`src/rtl/dino_obstacle_collide.sv`:
```
// Scrolls one cactus obstacle right-to-left, detects dino overlap, runs the
// IDLE/RUN/OVER game state machine and keeps a saturating 4-digit BCD score.
module dino_obstacle_collide #(
  parameter int unsigned TICK_DIV  = 400000,
  parameter logic [7:0]  X_START   = 8'd240,
  parameter logic [7:0]  SPEED     = 8'd2,
  parameter logic [7:0]  DINO_X_LO = 8'd20,
  parameter logic [7:0]  DINO_X_HI = 8'd35,
  parameter logic [7:0]  OBST_W    = 8'd10,
  parameter logic [7:0]  OBST_H    = 8'd20,
  parameter logic [7:0]  FLOOR_Y   = 8'd101
) (
  input  logic        clk,
  input  logic        nRst,
  input  logic        start,
  input  logic [7:0]  dinoY,
  input  logic        dinoJumpGood,
  output logic [7:0]  obstX,
  output logic        running,
  output logic        gameOver,
  output logic        collide,
  output logic [15:0] score
);

  localparam int unsigned CntW = (TICK_DIV > 1) ? $clog2(TICK_DIV) : 1;
  localparam logic [CntW-1:0] CntLast = CntW'(TICK_DIV - 1);

  localparam logic [1:0] StIdle = 2'd0;
  localparam logic [1:0] StRun  = 2'd1;
  localparam logic [1:0] StOver = 2'd2;

  logic [1:0]      state_q, state_d;
  logic [7:0]      obst_q, obst_d;
  logic [15:0]     score_q, score_d;
  logic [CntW-1:0] cnt_q, cnt_d;
  logic            collide_q, collide_d;
  logic            start_q;

  logic       start_rise, go, tick, hit;
  logic [8:0] obst_right;

  // BCD increment that sticks at 9999 instead of wrapping.
  function automatic logic [15:0] bcd_inc(input logic [15:0] v);
    logic [15:0] r;
    logic        carry;
    r     = v;
    carry = 1'b1;
    if (v != 16'h9999) begin
      for (int i = 0; i < 4; i++) begin
        if (carry) begin
          if (v[4*i +: 4] == 4'd9) begin
            r[4*i +: 4] = 4'd0;
          end else begin
            r[4*i +: 4] = v[4*i +: 4] + 4'd1;
            carry       = 1'b0;
          end
        end
      end
    end
    return r;
  endfunction

  assign start_rise = start & ~start_q;
  assign go         = start_rise | dinoJumpGood;
  assign tick       = (state_q == StRun) && (cnt_q == CntLast);

  // 9-bit compares so obstX + OBST_W cannot wrap near the right edge.
  assign obst_right = {1'b0, obst_q} + {1'b0, OBST_W};
  assign hit = ({1'b0, obst_q} <= {1'b0, DINO_X_HI}) &&
               (obst_right > {1'b0, DINO_X_LO}) &&
               ({1'b0, dinoY} < ({1'b0, FLOOR_Y} + {1'b0, OBST_H}));

  always_comb begin
    state_d   = state_q;
    obst_d    = obst_q;
    score_d   = score_q;
    cnt_d     = '0;
    collide_d = 1'b0;
    case (state_q)
      StIdle: begin
        obst_d  = X_START;
        score_d = 16'h0000;
        if (go) state_d = StRun;
      end
      StRun: begin
        if (hit) begin
          state_d   = StOver;
          collide_d = 1'b1;
        end else if (tick) begin
          if (obst_q >= SPEED) begin
            obst_d = obst_q - SPEED;
          end else begin
            obst_d  = X_START;
            score_d = bcd_inc(score_q);
          end
        end else begin
          cnt_d = cnt_q + CntW'(1);
        end
      end
      StOver: begin
        if (start_rise) begin
          state_d = StRun;
          obst_d  = X_START;
          score_d = 16'h0000;
        end
      end
      default: begin
        state_d = StIdle;
        obst_d  = X_START;
        score_d = 16'h0000;
      end
    endcase
  end

  always_ff @(posedge clk or negedge nRst) begin
    if (!nRst) begin
      state_q   <= StIdle;
      obst_q    <= X_START;
      score_q   <= 16'h0000;
      cnt_q     <= '0;
      collide_q <= 1'b0;
      start_q   <= 1'b0;
    end else begin
      state_q   <= state_d;
      obst_q    <= obst_d;
      score_q   <= score_d;
      cnt_q     <= cnt_d;
      collide_q <= collide_d;
      start_q   <= start;
    end
  end

  assign obstX    = obst_q;
  assign running  = (state_q == StRun);
  assign gameOver = (state_q == StOver);
  assign collide  = collide_q;
  assign score    = score_q;

endmodule

```
`config.mk`:
```
export PLATFORM = asap7
export DESIGN_NAME = dino_obstacle_collide
export DESIGN_NICKNAME = d
export VERILOG_FILES = /design/src/rtl/dino_obstacle_collide.sv
export SDC_FILE = /design/constraint.sdc
export NUM_CORES = 1
export LEC_CHECK = 0
export BUFFER_PORTS_ARGS = -buffer_cell BUFx2_ASAP7_75t_R
export CAP_MARGIN = 25
export CORE_UTILIZATION = 60
export CORNER = BC
export DETAILED_ROUTE_END_ITERATION = 10
export PLACE_DENSITY_LB_ADDON = 0.08
export SYNTH_ARGS = -nofsm -noshare
export SYNTH_HDL_FRONTEND = slang
export SYNTH_SLANG_ARGS = --single-unit
```
`constraint.sdc`:
```
# times in ps, capacitances in fF
create_clock -name clk -period 620 [get_ports clk]
set_clock_uncertainty 5 [all_clocks]
set_input_delay 0 -clock clk [delete_from_list [all_inputs] [get_ports clk]]
set_output_delay 0 -clock clk [all_outputs]
set_load 1 [all_outputs]
```
==> impl_summary.log, run 1 <==
INFO  metric floorplan.die.height = 10.2 um
INFO  metric clk_path_buf_depth = 2
INFO  metric first_pass_iters = 3
INFO  metric maxCapViolations = 0
INFO  metric cts.sinks = 46
INFO  metric cell_pwr_density = 7950 mW/mm^2
INFO  metric power.share.switching = 40.9%
INFO  metric post_synth_instance_area = 40.2 um^2
INFO  metric worst-path-max-fanout = 22
INFO  metric synth.ff_latch_count = 46
INFO  metric internal-power = 0.000224 W
INFO  metric rows = 30
INFO  metric worst_hold_path_type = in -> async
INFO  metric dieArea = 104 um^2
INFO  metric post_cts.repair.setup_buffers = 0
INFO  metric avgRoutedWirePerCell = 1.70 um
INFO  metric post_route_cells_drive_above_1_share = 27.1%
INFO  metric ys_warn_count = 1
INFO  metric floorplan.initialDensity = 60.9%
INFO  metric reg2regPathDepth = 7
INFO  metric layout-area-overhead-vs-synth = 18.8%
INFO  metric ir_drop = 1940 uV
INFO  metric slew_of_the_pin_with_the_lowest_slew_margin = 140 ps
INFO  metric design.final.nets = 398
INFO  metric die_w = 10.2 um
INFO  metric first_iter_violations = 67
INFO  metric crit_type = reg -> reg
INFO  metric synth_cell_types = 32
INFO  metric power.share.combinational = 43.3%
INFO  metric final-hold-violation-count = 0
INFO  metric min_period = 328 ps
INFO  metric startpoint_type = flop
INFO  metric vias = 3202
INFO  metric clk_pin_slew = 32 ps
INFO  metric crit_path_end_kind = flop
INFO  metric most_common_library_cell_in_the_layout_ignoring_fill_and_taps = BUFx2
INFO  metric synth_async_sr_flop_share = 100%
INFO  metric placeableCoreArea = 66.0 um^2
INFO  metric critical_path_required = 654 ps
INFO  metric avgViaCountPerCell = 7.16
INFO  metric synth-seq-area-share = 43.4%
INFO  metric min_period_over_period = 52.9%
INFO  metric grt_first_pass_wirelength = 1.27 mm
INFO  metric timing.hold.ws = 3.28 ps
INFO  metric synthesis.area_per_instance = 0.137 um^2
INFO  metric critical_path_arrival = 362 ps
INFO  metric diodes = 0
INFO  metric gp_congestion = 0.586
INFO  metric grt_overflow = 0
INFO  metric crit-reg2reg-launch = state_q[0]$_DFFE_PN0P_
INFO  metric fin_setup_tns = 0 ps
INFO  metric seq_power_share = 38.9%
INFO  metric worst_skew_pair.late_latency = 42 ps
INFO  metric net-switching-power = 0.000155 W
INFO  metric max_freq = 3050 MHz
INFO  metric gr-usage-all-layers = 9.32%
INFO  metric synthFlopType = DFFASRHQNx1
INFO  metric cts-buffers-inserted = 5
INFO  metric numPortBuffers = 37
INFO  metric power.clock.fraction = 17.9%
INFO  metric setup-violations-final = 0
INFO  metric h-tree-depth = 2
INFO  metric syn-instance-count = 293
INFO  metric detailedPlacementHpwl = 563 um
INFO  metric routed_wl = 761 um
INFO  metric final_cell_mix = BUFx2 (57), DFFASRHQNx1 (46), TIEHIx1 (46), INVx1 (33), AND3x1 (28)
INFO  metric num_io_pins = 39
INFO  metric tritoncts = built
INFO  metric finish.utilization = 72.3%
INFO  metric drc = 0
INFO  metric clk_root_buffer_cell = BUFx2
INFO  metric max-slew-margin-rel = 56.4%
INFO  metric postCtsResizedCells = 0
INFO  metric outcome = finished, final reports clean
INFO  metric rr_endpoint = score[9]$_DFFE_PN0P_
INFO  metric power.leakage = 24.2 nW
INFO  metric grt_max_degree = 43
INFO  metric ant_nets = 0
INFO  metric r2r_setup_slack = 292 ps
INFO  metric timing_max_transition_violations_final = 0
INFO  metric via_count_of_the_first_global_routing_pass = 2879
INFO  metric rsz0062_at_grt = false
## logic make-up (layout without fill, tap and decap cells)
kind of cell,after synthesis,count (layout),synth area share (%)
flip-flops,46,46,43.4
other,2,47,0.218
AO/OA/AOI/OAI,57,57,15.9
AND/OR/NAND/NOR,139,139,33.0
buffers and inverters,45,94,5.80
XOR/XNOR,4,4,1.63
## routing by layer
metal,up-vias,track usage [%],wire (um)
M1,1201,-,-
M2,1754,21.4,277
M3,213,19.4,390
M4,34,2.10,64
M5,0,2.60,28
M6,0,0,0
M7,-,0,0
## registers in the layout, indices dropped and copies added (netlist names)
| signal | flops |
|---|---|
| cnt_q | 19 |
| score | 16 |
| obstX | 7 |
| state_q | 2 |
| collide | 1 |
| start_q | 1 |
## metrics by stage
step	std cells	power (W)	cell area [um^2]	setup slack, ps
final	447	0.000380	47.7	292
after global routing	447	0.000392	47.7	282
after CTS	446	0.000379	47.7	299
after detailed placement	424	0.000311	45.8	303
after global placement	424	0.000310	45.8	312
after floorplan	338	0.000281	42.2	363
## power by group through the flow
stage	logic (W)	clock network [W]	registers, W
floorplan	0.000140	0	0.000141
global placement	0.000160	0	0.000150
detailed placement	0.000161	0	0.000150
CTS	0.000164	0.0000677	0.000147
global route	0.000172	0.0000706	0.000149
finish	0.000164	0.0000679	0.000148
## worst max-delay path, stage by stage, from the launching register on
cell and delay [ps]:
DFFASRHQNx1 55, INVx1 23, NAND2x1 46, INVx1 71, AND4x1 42, NOR2x1 18, OA211x2 36, AO32x1 24
## worst max path at each step
stage | cells after the start | startpoint | slack [ps] | to
detailed placement | 7 | state_q[0]$_DFFE_PN0P_ | 303 | score[9]$_DFFE_PN0P_
CTS | 7 | state_q[0]$_DFFE_PN0P_ | 299 | score[9]$_DFFE_PN0P_
global placement | 7 | state_q[0]$_DFFE_PN0P_ | 312 | score[8]$_DFFE_PN0P_
global route | 7 | state_q[0]$_DFFE_PN0P_ | 282 | score[10]$_DFFE_PN0P_
finish | 7 | state_q[0]$_DFFE_PN0P_ | 292 | score[9]$_DFFE_PN0P_
floorplan | 7 | cnt_q[0]$_DFF_PN0_ | 363 | cnt_q[18]$_DFF_PN0_
## layout make-up
class	count	area, um^2
inverter	34	1.50
clock buffer	7	0.773
clock inverter	1	0.0875
fill	377	18.3
tie	47	2.06
sequential	46	17.4
timing repair buffer	52	3.79
tap	60	1.75
multi-input combinational	200	20.3
## cells in the mapped netlist, types with 5 or more instances
cell | count | share of area, %
AND2x2 | 16 | 3.5
AND3x1 | 28 | 6.1
AND4x1 | 12 | 3.0
AO21x1 | 16 | 3.5
AO32x1 | 7 | 2.0
BUFx2 | 9 | 1.6
DFFASRHQNx1 | 46 | 43
INVx1 | 33 | 3.6
NAND2x1 | 16 | 3.5
NOR2x1 | 6 | 1.3
OA211x2 | 7 | 2.0
OA21x2 | 9 | 2.3
OAI21x1 | 9 | 2.6
OR2x2 | 5 | 1.1
OR3x1 | 21 | 4.6
OR4x1 | 19 | 4.8
OR5x1 | 9 | 2.6
## what timing repair did
item / in CTS / in global routing
setup endpoints to repair: 0 / 0
endpoints found under the hold margin: 49 / 1
hold buffers: 14 / 1
(Power assumes the default switching activity.)
==> run 2: changes to the inputs <==
CORE_UTILIZATION = 58   (was 60)
clock period = 315 ps   (was 620 ps; I/O delays follow)
==> run 2 against run 1 <==
Against the previous run: flip-flop and latch count unchanged; cell area is 0.21% higher; critical path depth unchanged; largest cell class unchanged; largest power group unchanged; critical endpoint is now score[1]$_DFFE_PN0P_.
==> impl_summary.log, run 2 (synthesized netlist as in run 1, its figures left out) <==
INFO  metric outcome = finished, final reports clean
INFO  metric worst_hold_path_type = in -> reg
INFO  metric layout-area-overhead-vs-synth = 19.0%
INFO  metric slew_of_the_pin_with_the_lowest_slew_margin = 142 ps
INFO  metric worst_skew_pair.late_latency = 42 ps
INFO  metric placement.cell_area = 46.0 um^2
INFO  metric worst-path-max-fanout = 9
INFO  metric floorplan.die.height = 10.3 um
INFO  metric min_period_over_period = 88.0%
INFO  metric first_pass_iters = 6
INFO  metric grt_overflow = 0
INFO  metric finished_cell_area = 47.8 um^2
INFO  metric avgViaCountPerCell = 7.18
INFO  metric max_freq = 3610 MHz
INFO  metric tritoncts = built
INFO  metric m3_length = 415 um
INFO  metric timing.hold.ws = 1.98 ps
INFO  metric numPortBuffers = 37
INFO  metric crit-reg2reg-launch = obstX[3]$_DFFE_PN0P_
INFO  metric timing_max_transition_violations_final = 0
INFO  metric ff_latch_area = 17.4 um^2
INFO  metric maxCapViolations = 0
INFO  metric crit_path_end_kind = flop
INFO  metric die_w = 10.3 um
INFO  metric power.leakage = 24.4 nW
INFO  metric routed_wl = 805 um
INFO  metric placedCellCount = 426
INFO  metric clk_path_buf_depth = 2
INFO  metric final-hold-violation-count = 0
INFO  metric max-slew-margin-rel = 55.5%
INFO  metric rr_endpoint = score[1]$_DFFE_PN0P_
INFO  metric largest_reg_flops = 19
INFO  metric num_io_pins = 39
INFO  metric routed_m4_length = 70 um
INFO  metric setup-violations-final = 0
INFO  metric h-tree-depth = 2
INFO  metric critical_path_arrival = 300 ps
INFO  metric diodes = 0
INFO  metric grt_first_pass_wirelength = 1.31 mm
INFO  metric min_delay_path_depth = 4
INFO  metric startpoint_type = flop
INFO  metric fill_cells = 382
INFO  metric most_flop_heavy_register = cnt_q
INFO  metric reg2regPathDepth = 7
INFO  metric placeableCoreArea = 66.9 um^2
INFO  metric clk_pin_slew = 32 ps
INFO  metric ant_nets = 0
INFO  metric crit_path_end = score[1]$_DFFE_PN0P_
INFO  metric grt_max_degree = 43
INFO  metric cts-buffers-inserted = 5
INFO  metric drc = 0
INFO  metric total_area_of_multi_input_combinational_cells = 20.3 um^2
INFO  metric gp_congestion = 0.581
INFO  metric final_cell_mix = BUFx2 (56), DFFASRHQNx1 (46), TIEHIx1 (46), INVx1 (33), AND3x1 (28)
INFO  metric vias = 3215
INFO  metric r2r_setup_slack = 38 ps
INFO  metric dieArea = 107 um^2
INFO  metric post_route_cells_drive_above_1_share = 27.3%
INFO  metric gr-usage-all-layers = 9.14%
INFO  metric ir_drop = 3340 uV
INFO  metric detailedPlacementHpwl = 594 um
INFO  metric rsz0062_at_grt = false
INFO  metric postCtsResizedCells = 0
INFO  metric critical_path_required = 338 ps
INFO  metric cts.sinks = 46
INFO  metric power.total = 0.000751 W
INFO  metric startpoint = obstX[3]$_DFFE_PN0P_
INFO  metric rows = 30
INFO  metric crit_type = reg -> reg
INFO  metric first_iter_violations = 99
INFO  metric avgRoutedWirePerCell = 1.80 um
INFO  metric cell_pwr_density = 15700 mW/mm^2
INFO  metric m2Wirelength = 288 um
INFO  metric via_count_of_the_first_global_routing_pass = 2799
INFO  metric fin_cells = 448
INFO  metric min_period = 277 ps
INFO  metric fin_setup_tns = 0 ps
INFO  metric design.final.nets = 399
INFO  metric floorplan.initialDensity = 60.1%
INFO  metric clk_root_buffer_cell = BUFx2
INFO  metric most_common_library_cell_in_the_layout_ignoring_fill_and_taps = BUFx2
## run 2: cell count changes in the layout (fill, tap and decap cells not counted)
cell and delta:
BUFx2 -1, BUFx3 +2
## run 2: worst min path at each step
stage | from | endpoint | slack [ps]
2_1_floorplan | nRst | obstX[4]$_DFFE_PN1P_ | -31
3_3_place_gp | start | start_q$_DFF_PN0_ | -3
3_5_place_dp | start | start_q$_DFF_PN0_ | -3
4_1_cts | dinoY[7] | state_q[1]$_DFFE_PN0P_ | 1
5_1_grt | dinoY[7] | state_q[1]$_DFFE_PN0P_ | 1
6_report | dinoY[7] | state_q[1]$_DFFE_PN0P_ | 2
## run 2: worst max-delay path, stage by stage, from the launching register on
cell	delay, ps
DFFASRHQNx1	67
OA211x2	34
OR5x1	33
OR3x1	43
INVx2	25
AO21x1	22
OR3x1	14
AO32x1	18
## run 2: repair_timing
item / in CTS / in global routing
hold buffers: 14 / 0
setup buffers: 0 / 0
endpoints found under the hold margin: 45 / 0
## run 2: area by class of cell
class	count	share of cell area (%)
clock inverters	1	0.183
multi-input cells	200	42.5
repair buffers	53	8.14
tie cells	47	4.30
clock buffers	7	1.62
inverters	34	3.14
well taps	60	3.66
flip-flops and latches	46	36.5
## run 2: layer usage
metal | up-vias | GRT usage, % | share of wire, %
M2 | 1757 | 21.4 | 36
M7 | - | 0 | 0
M6 | 0 | 0 | 0
M4 | 36 | 1.98 | 8.7
M5 | 0 | 2.53 | 3.9
M3 | 219 | 18.6 | 52
M1 | 1203 | - | -
## run 2: per-stage QoR
step                worst slack, ps  utilization (%)
global placement               49.0             68.7
detailed placement             46.1             68.7
CTS                            41.4             71.5
global route                   32.5             71.5
finish                         37.9             71.5
floorplan                      58.2                -
## run 2: power breakdown
| group | switching [W] | internal, W |
|---|---|---|
| logic | 0.000169 | 0.000158 |
| clock network | 0.0000739 | 0.0000599 |
| registers | 0.0000650 | 0.000226 |
==> run 3: changes to the inputs <==
RECOVER_POWER = 100   (was unset)
==> run 3 against run 2 <==
Against the previous run: final cell count unchanged; register-to-register slack worse by 11 ps; largest cell class unchanged; worst setup slack worse by 11 ps; routed wire length did not move; die area unchanged; fmax decreased by 3.9%; global-route usage did not move; sequential share of layout area hardly changed; utilization is essentially flat.
==> impl_summary.log, run 3 (synthesized netlist as in run 1, its figures left out) <==
INFO  metric maxCapViolations = 0
INFO  metric finished_cell_area = 47.8 um^2
INFO  metric startpoint = obstX[3]$_DFFE_PN0P_
INFO  metric fill_cells = 382
INFO  metric worst_hold_path_type = in -> reg
INFO  metric final_critical_path_setup_slack = 26.8 ps
INFO  metric rows = 30
INFO  metric worst-path-max-fanout = 9
INFO  metric hp-start = dinoY[7]
INFO  metric m3_length = 415 um
INFO  metric ir_drop = 3340 uV
INFO  metric top_layer_used = M5
INFO  metric max-slew-margin-rel = 55.5%
INFO  metric most_flop_heavy_register = cnt_q
INFO  metric via_count_of_the_first_global_routing_pass = 2799
INFO  metric cell_pwr_density = 15700 mW/mm^2
INFO  metric placeableCoreArea = 66.9 um^2
INFO  metric timing_max_transition_violations_final = 0
INFO  metric ff_latch_area = 17.4 um^2
INFO  metric critical_path.n_buffers_inverters = 1
INFO  metric power.total = 0.000751 W
INFO  metric layout-area-overhead-vs-synth = 18.9%
INFO  metric worst_skew_pair.late_latency = 42 ps
INFO  metric most_common_library_cell_in_the_layout_ignoring_fill_and_taps = BUFx2
INFO  metric die_w = 10.3 um
INFO  metric avgViaCountPerCell = 7.18
INFO  metric floorplan.die.height = 10.3 um
INFO  metric outcome = finished, final reports clean
INFO  metric cts.sinks = 46
INFO  metric numPortBuffers = 37
INFO  metric m2Wirelength = 288 um
INFO  metric clk_pin_slew = 32 ps
INFO  metric crit_path_end_kind = flop
INFO  metric slew_of_the_pin_with_the_lowest_slew_margin = 142 ps
INFO  metric dieArea = 107 um^2
INFO  metric gp_congestion = 0.581
INFO  metric detailedPlacementHpwl = 594 um
INFO  metric tritoncts = built
INFO  metric path_cells = OA211x2 -> OR5x1 -> OR3x1 -> INVx1 -> AO21x1 -> OR3x1 -> AO32x1
INFO  metric placement.cell_area = 46.0 um^2
INFO  metric final-hold-violation-count = 0
INFO  metric num_io_pins = 39
INFO  metric gr-usage-all-layers = 9.14%
INFO  metric grt_overflow = 0
INFO  metric slowest_stage = DFFASRHQNx1
INFO  metric grt_first_pass_wirelength = 1.31 mm
INFO  metric h-tree-depth = 2
INFO  metric most_frequent_cp_cell = OR3x1
INFO  metric ant_nets = 0
INFO  metric clk_path_buf_depth = 2
INFO  metric critical_path_required = 338 ps
INFO  metric drc = 0
INFO  metric avgRoutedWirePerCell = 1.80 um
INFO  metric grt_max_degree = 43
INFO  metric dpl_worst_slack = 46.1 ps
INFO  metric max_freq = 3470 MHz
INFO  metric clk_root_buffer_cell = BUFx2
INFO  metric setup-violations-final = 0
INFO  metric critical_path_arrival = 312 ps
INFO  metric final_cell_mix = BUFx2 (57), DFFASRHQNx1 (46), TIEHIx1 (46), INVx1 (34), AND3x1 (28)
INFO  metric rsz0062_at_grt = false
INFO  metric power.leakage = 24.3 nW
INFO  metric critical-path-max-stage-delay = 67 ps
INFO  metric cts-buffers-inserted = 5
INFO  metric fin_setup_tns = 0 ps
INFO  metric routed_wl = 805 um
INFO  metric startpoint_type = flop
INFO  metric post_route_cells_drive_above_1_share = 27.1%
INFO  metric post_cts.repair.setup_buffers = 0
INFO  metric largest_reg_flops = 19
INFO  metric vias = 3215
INFO  metric first_pass_iters = 6
INFO  metric first_iter_violations = 99
INFO  metric crit-reg2reg-launch = obstX[3]$_DFFE_PN0P_
INFO  metric critical_path.top_delay_family = simple AND/OR/NAND/NOR gates
INFO  metric min_period_over_period = 91.5%
INFO  metric min_period = 288 ps
INFO  metric crit_type = reg -> reg
INFO  metric floorplan.initialDensity = 60.1%
INFO  metric design.final.nets = 399
INFO  metric diodes = 0
INFO  metric total_area_of_multi_input_combinational_cells = 20.3 um^2
INFO  metric routed_m4_length = 70 um
==> run 3: layout make-up <==
cell class                 count  share of cell area, %
clock buffer                   7                   1.62
multi-input combinational    200                   42.5
tap                           60                   3.66
tie                           47                   4.30
timing repair buffer          53                   8.11
inverter                      34                   3.11
clock inverter                 1                  0.183
sequential                    46                   36.5
==> run 3: power breakdown <==
part | internal [W] | switching [W] | leakage [nW] | total (W)
clock | 0.0000599 | 0.0000739 | 0.663 | 0.000134
sequential | 0.000226 | 0.0000650 | 5.07 | 0.000291
combinational | 0.000157 | 0.000169 | 18.6 | 0.000326
total | 0.000443 | 0.000308 | 24.3 | 0.000751
==> run 3: metrics by stage <==
stage               utilization [%]  hold slack (ps)  instances
floorplan                         -            -30.8        338
global placement               68.7            -2.85        426
detailed placement             68.7            -2.67        426
CTS                            71.5             1.01        448
global route                   71.4          -0.0616        448
finish                         71.4            0.668        448
==> run 3: timing repair <==
item / in CTS / in global routing
resized for setup: 0 / 0
hold buffers: 14 / 0
endpoints found under the hold margin: 45 / 0
==> run 3: path summary, 6_finish.rpt <==
path	to	slack, ps	cells after the start
setup / recovery	score[1]$_DFFE_PN0P_	27	7
hold / removal	state_q[1]$_DFFE_PN0P_	0.7	4
setup reg to reg	score[1]$_DFFE_PN0P_	27	7
hold reg to reg	obstX[7]$_DFFE_PN1P_	40	1
max in group asynchronous	obstX[2]$_DFFE_PN0P_	241	6
min in group asynchronous	obstX[5]$_DFFE_PN1P_	7	6
==> run 3: worst min-delay path: cells and delay by family <==
| kind | cells | cell delay, ps |
|---|---|---|
| buffers and inverters | 1 | 10 |
| AND/OR/NAND/NOR | 3 | 51 |
==> run 3: routing by layer <==
metal  vias up  GRT usage, %
M1        1203             -
M2        1757          21.4
M3         219          18.6
M4          36          1.98
M5           0          2.53
M6           0             0
M7           -             0
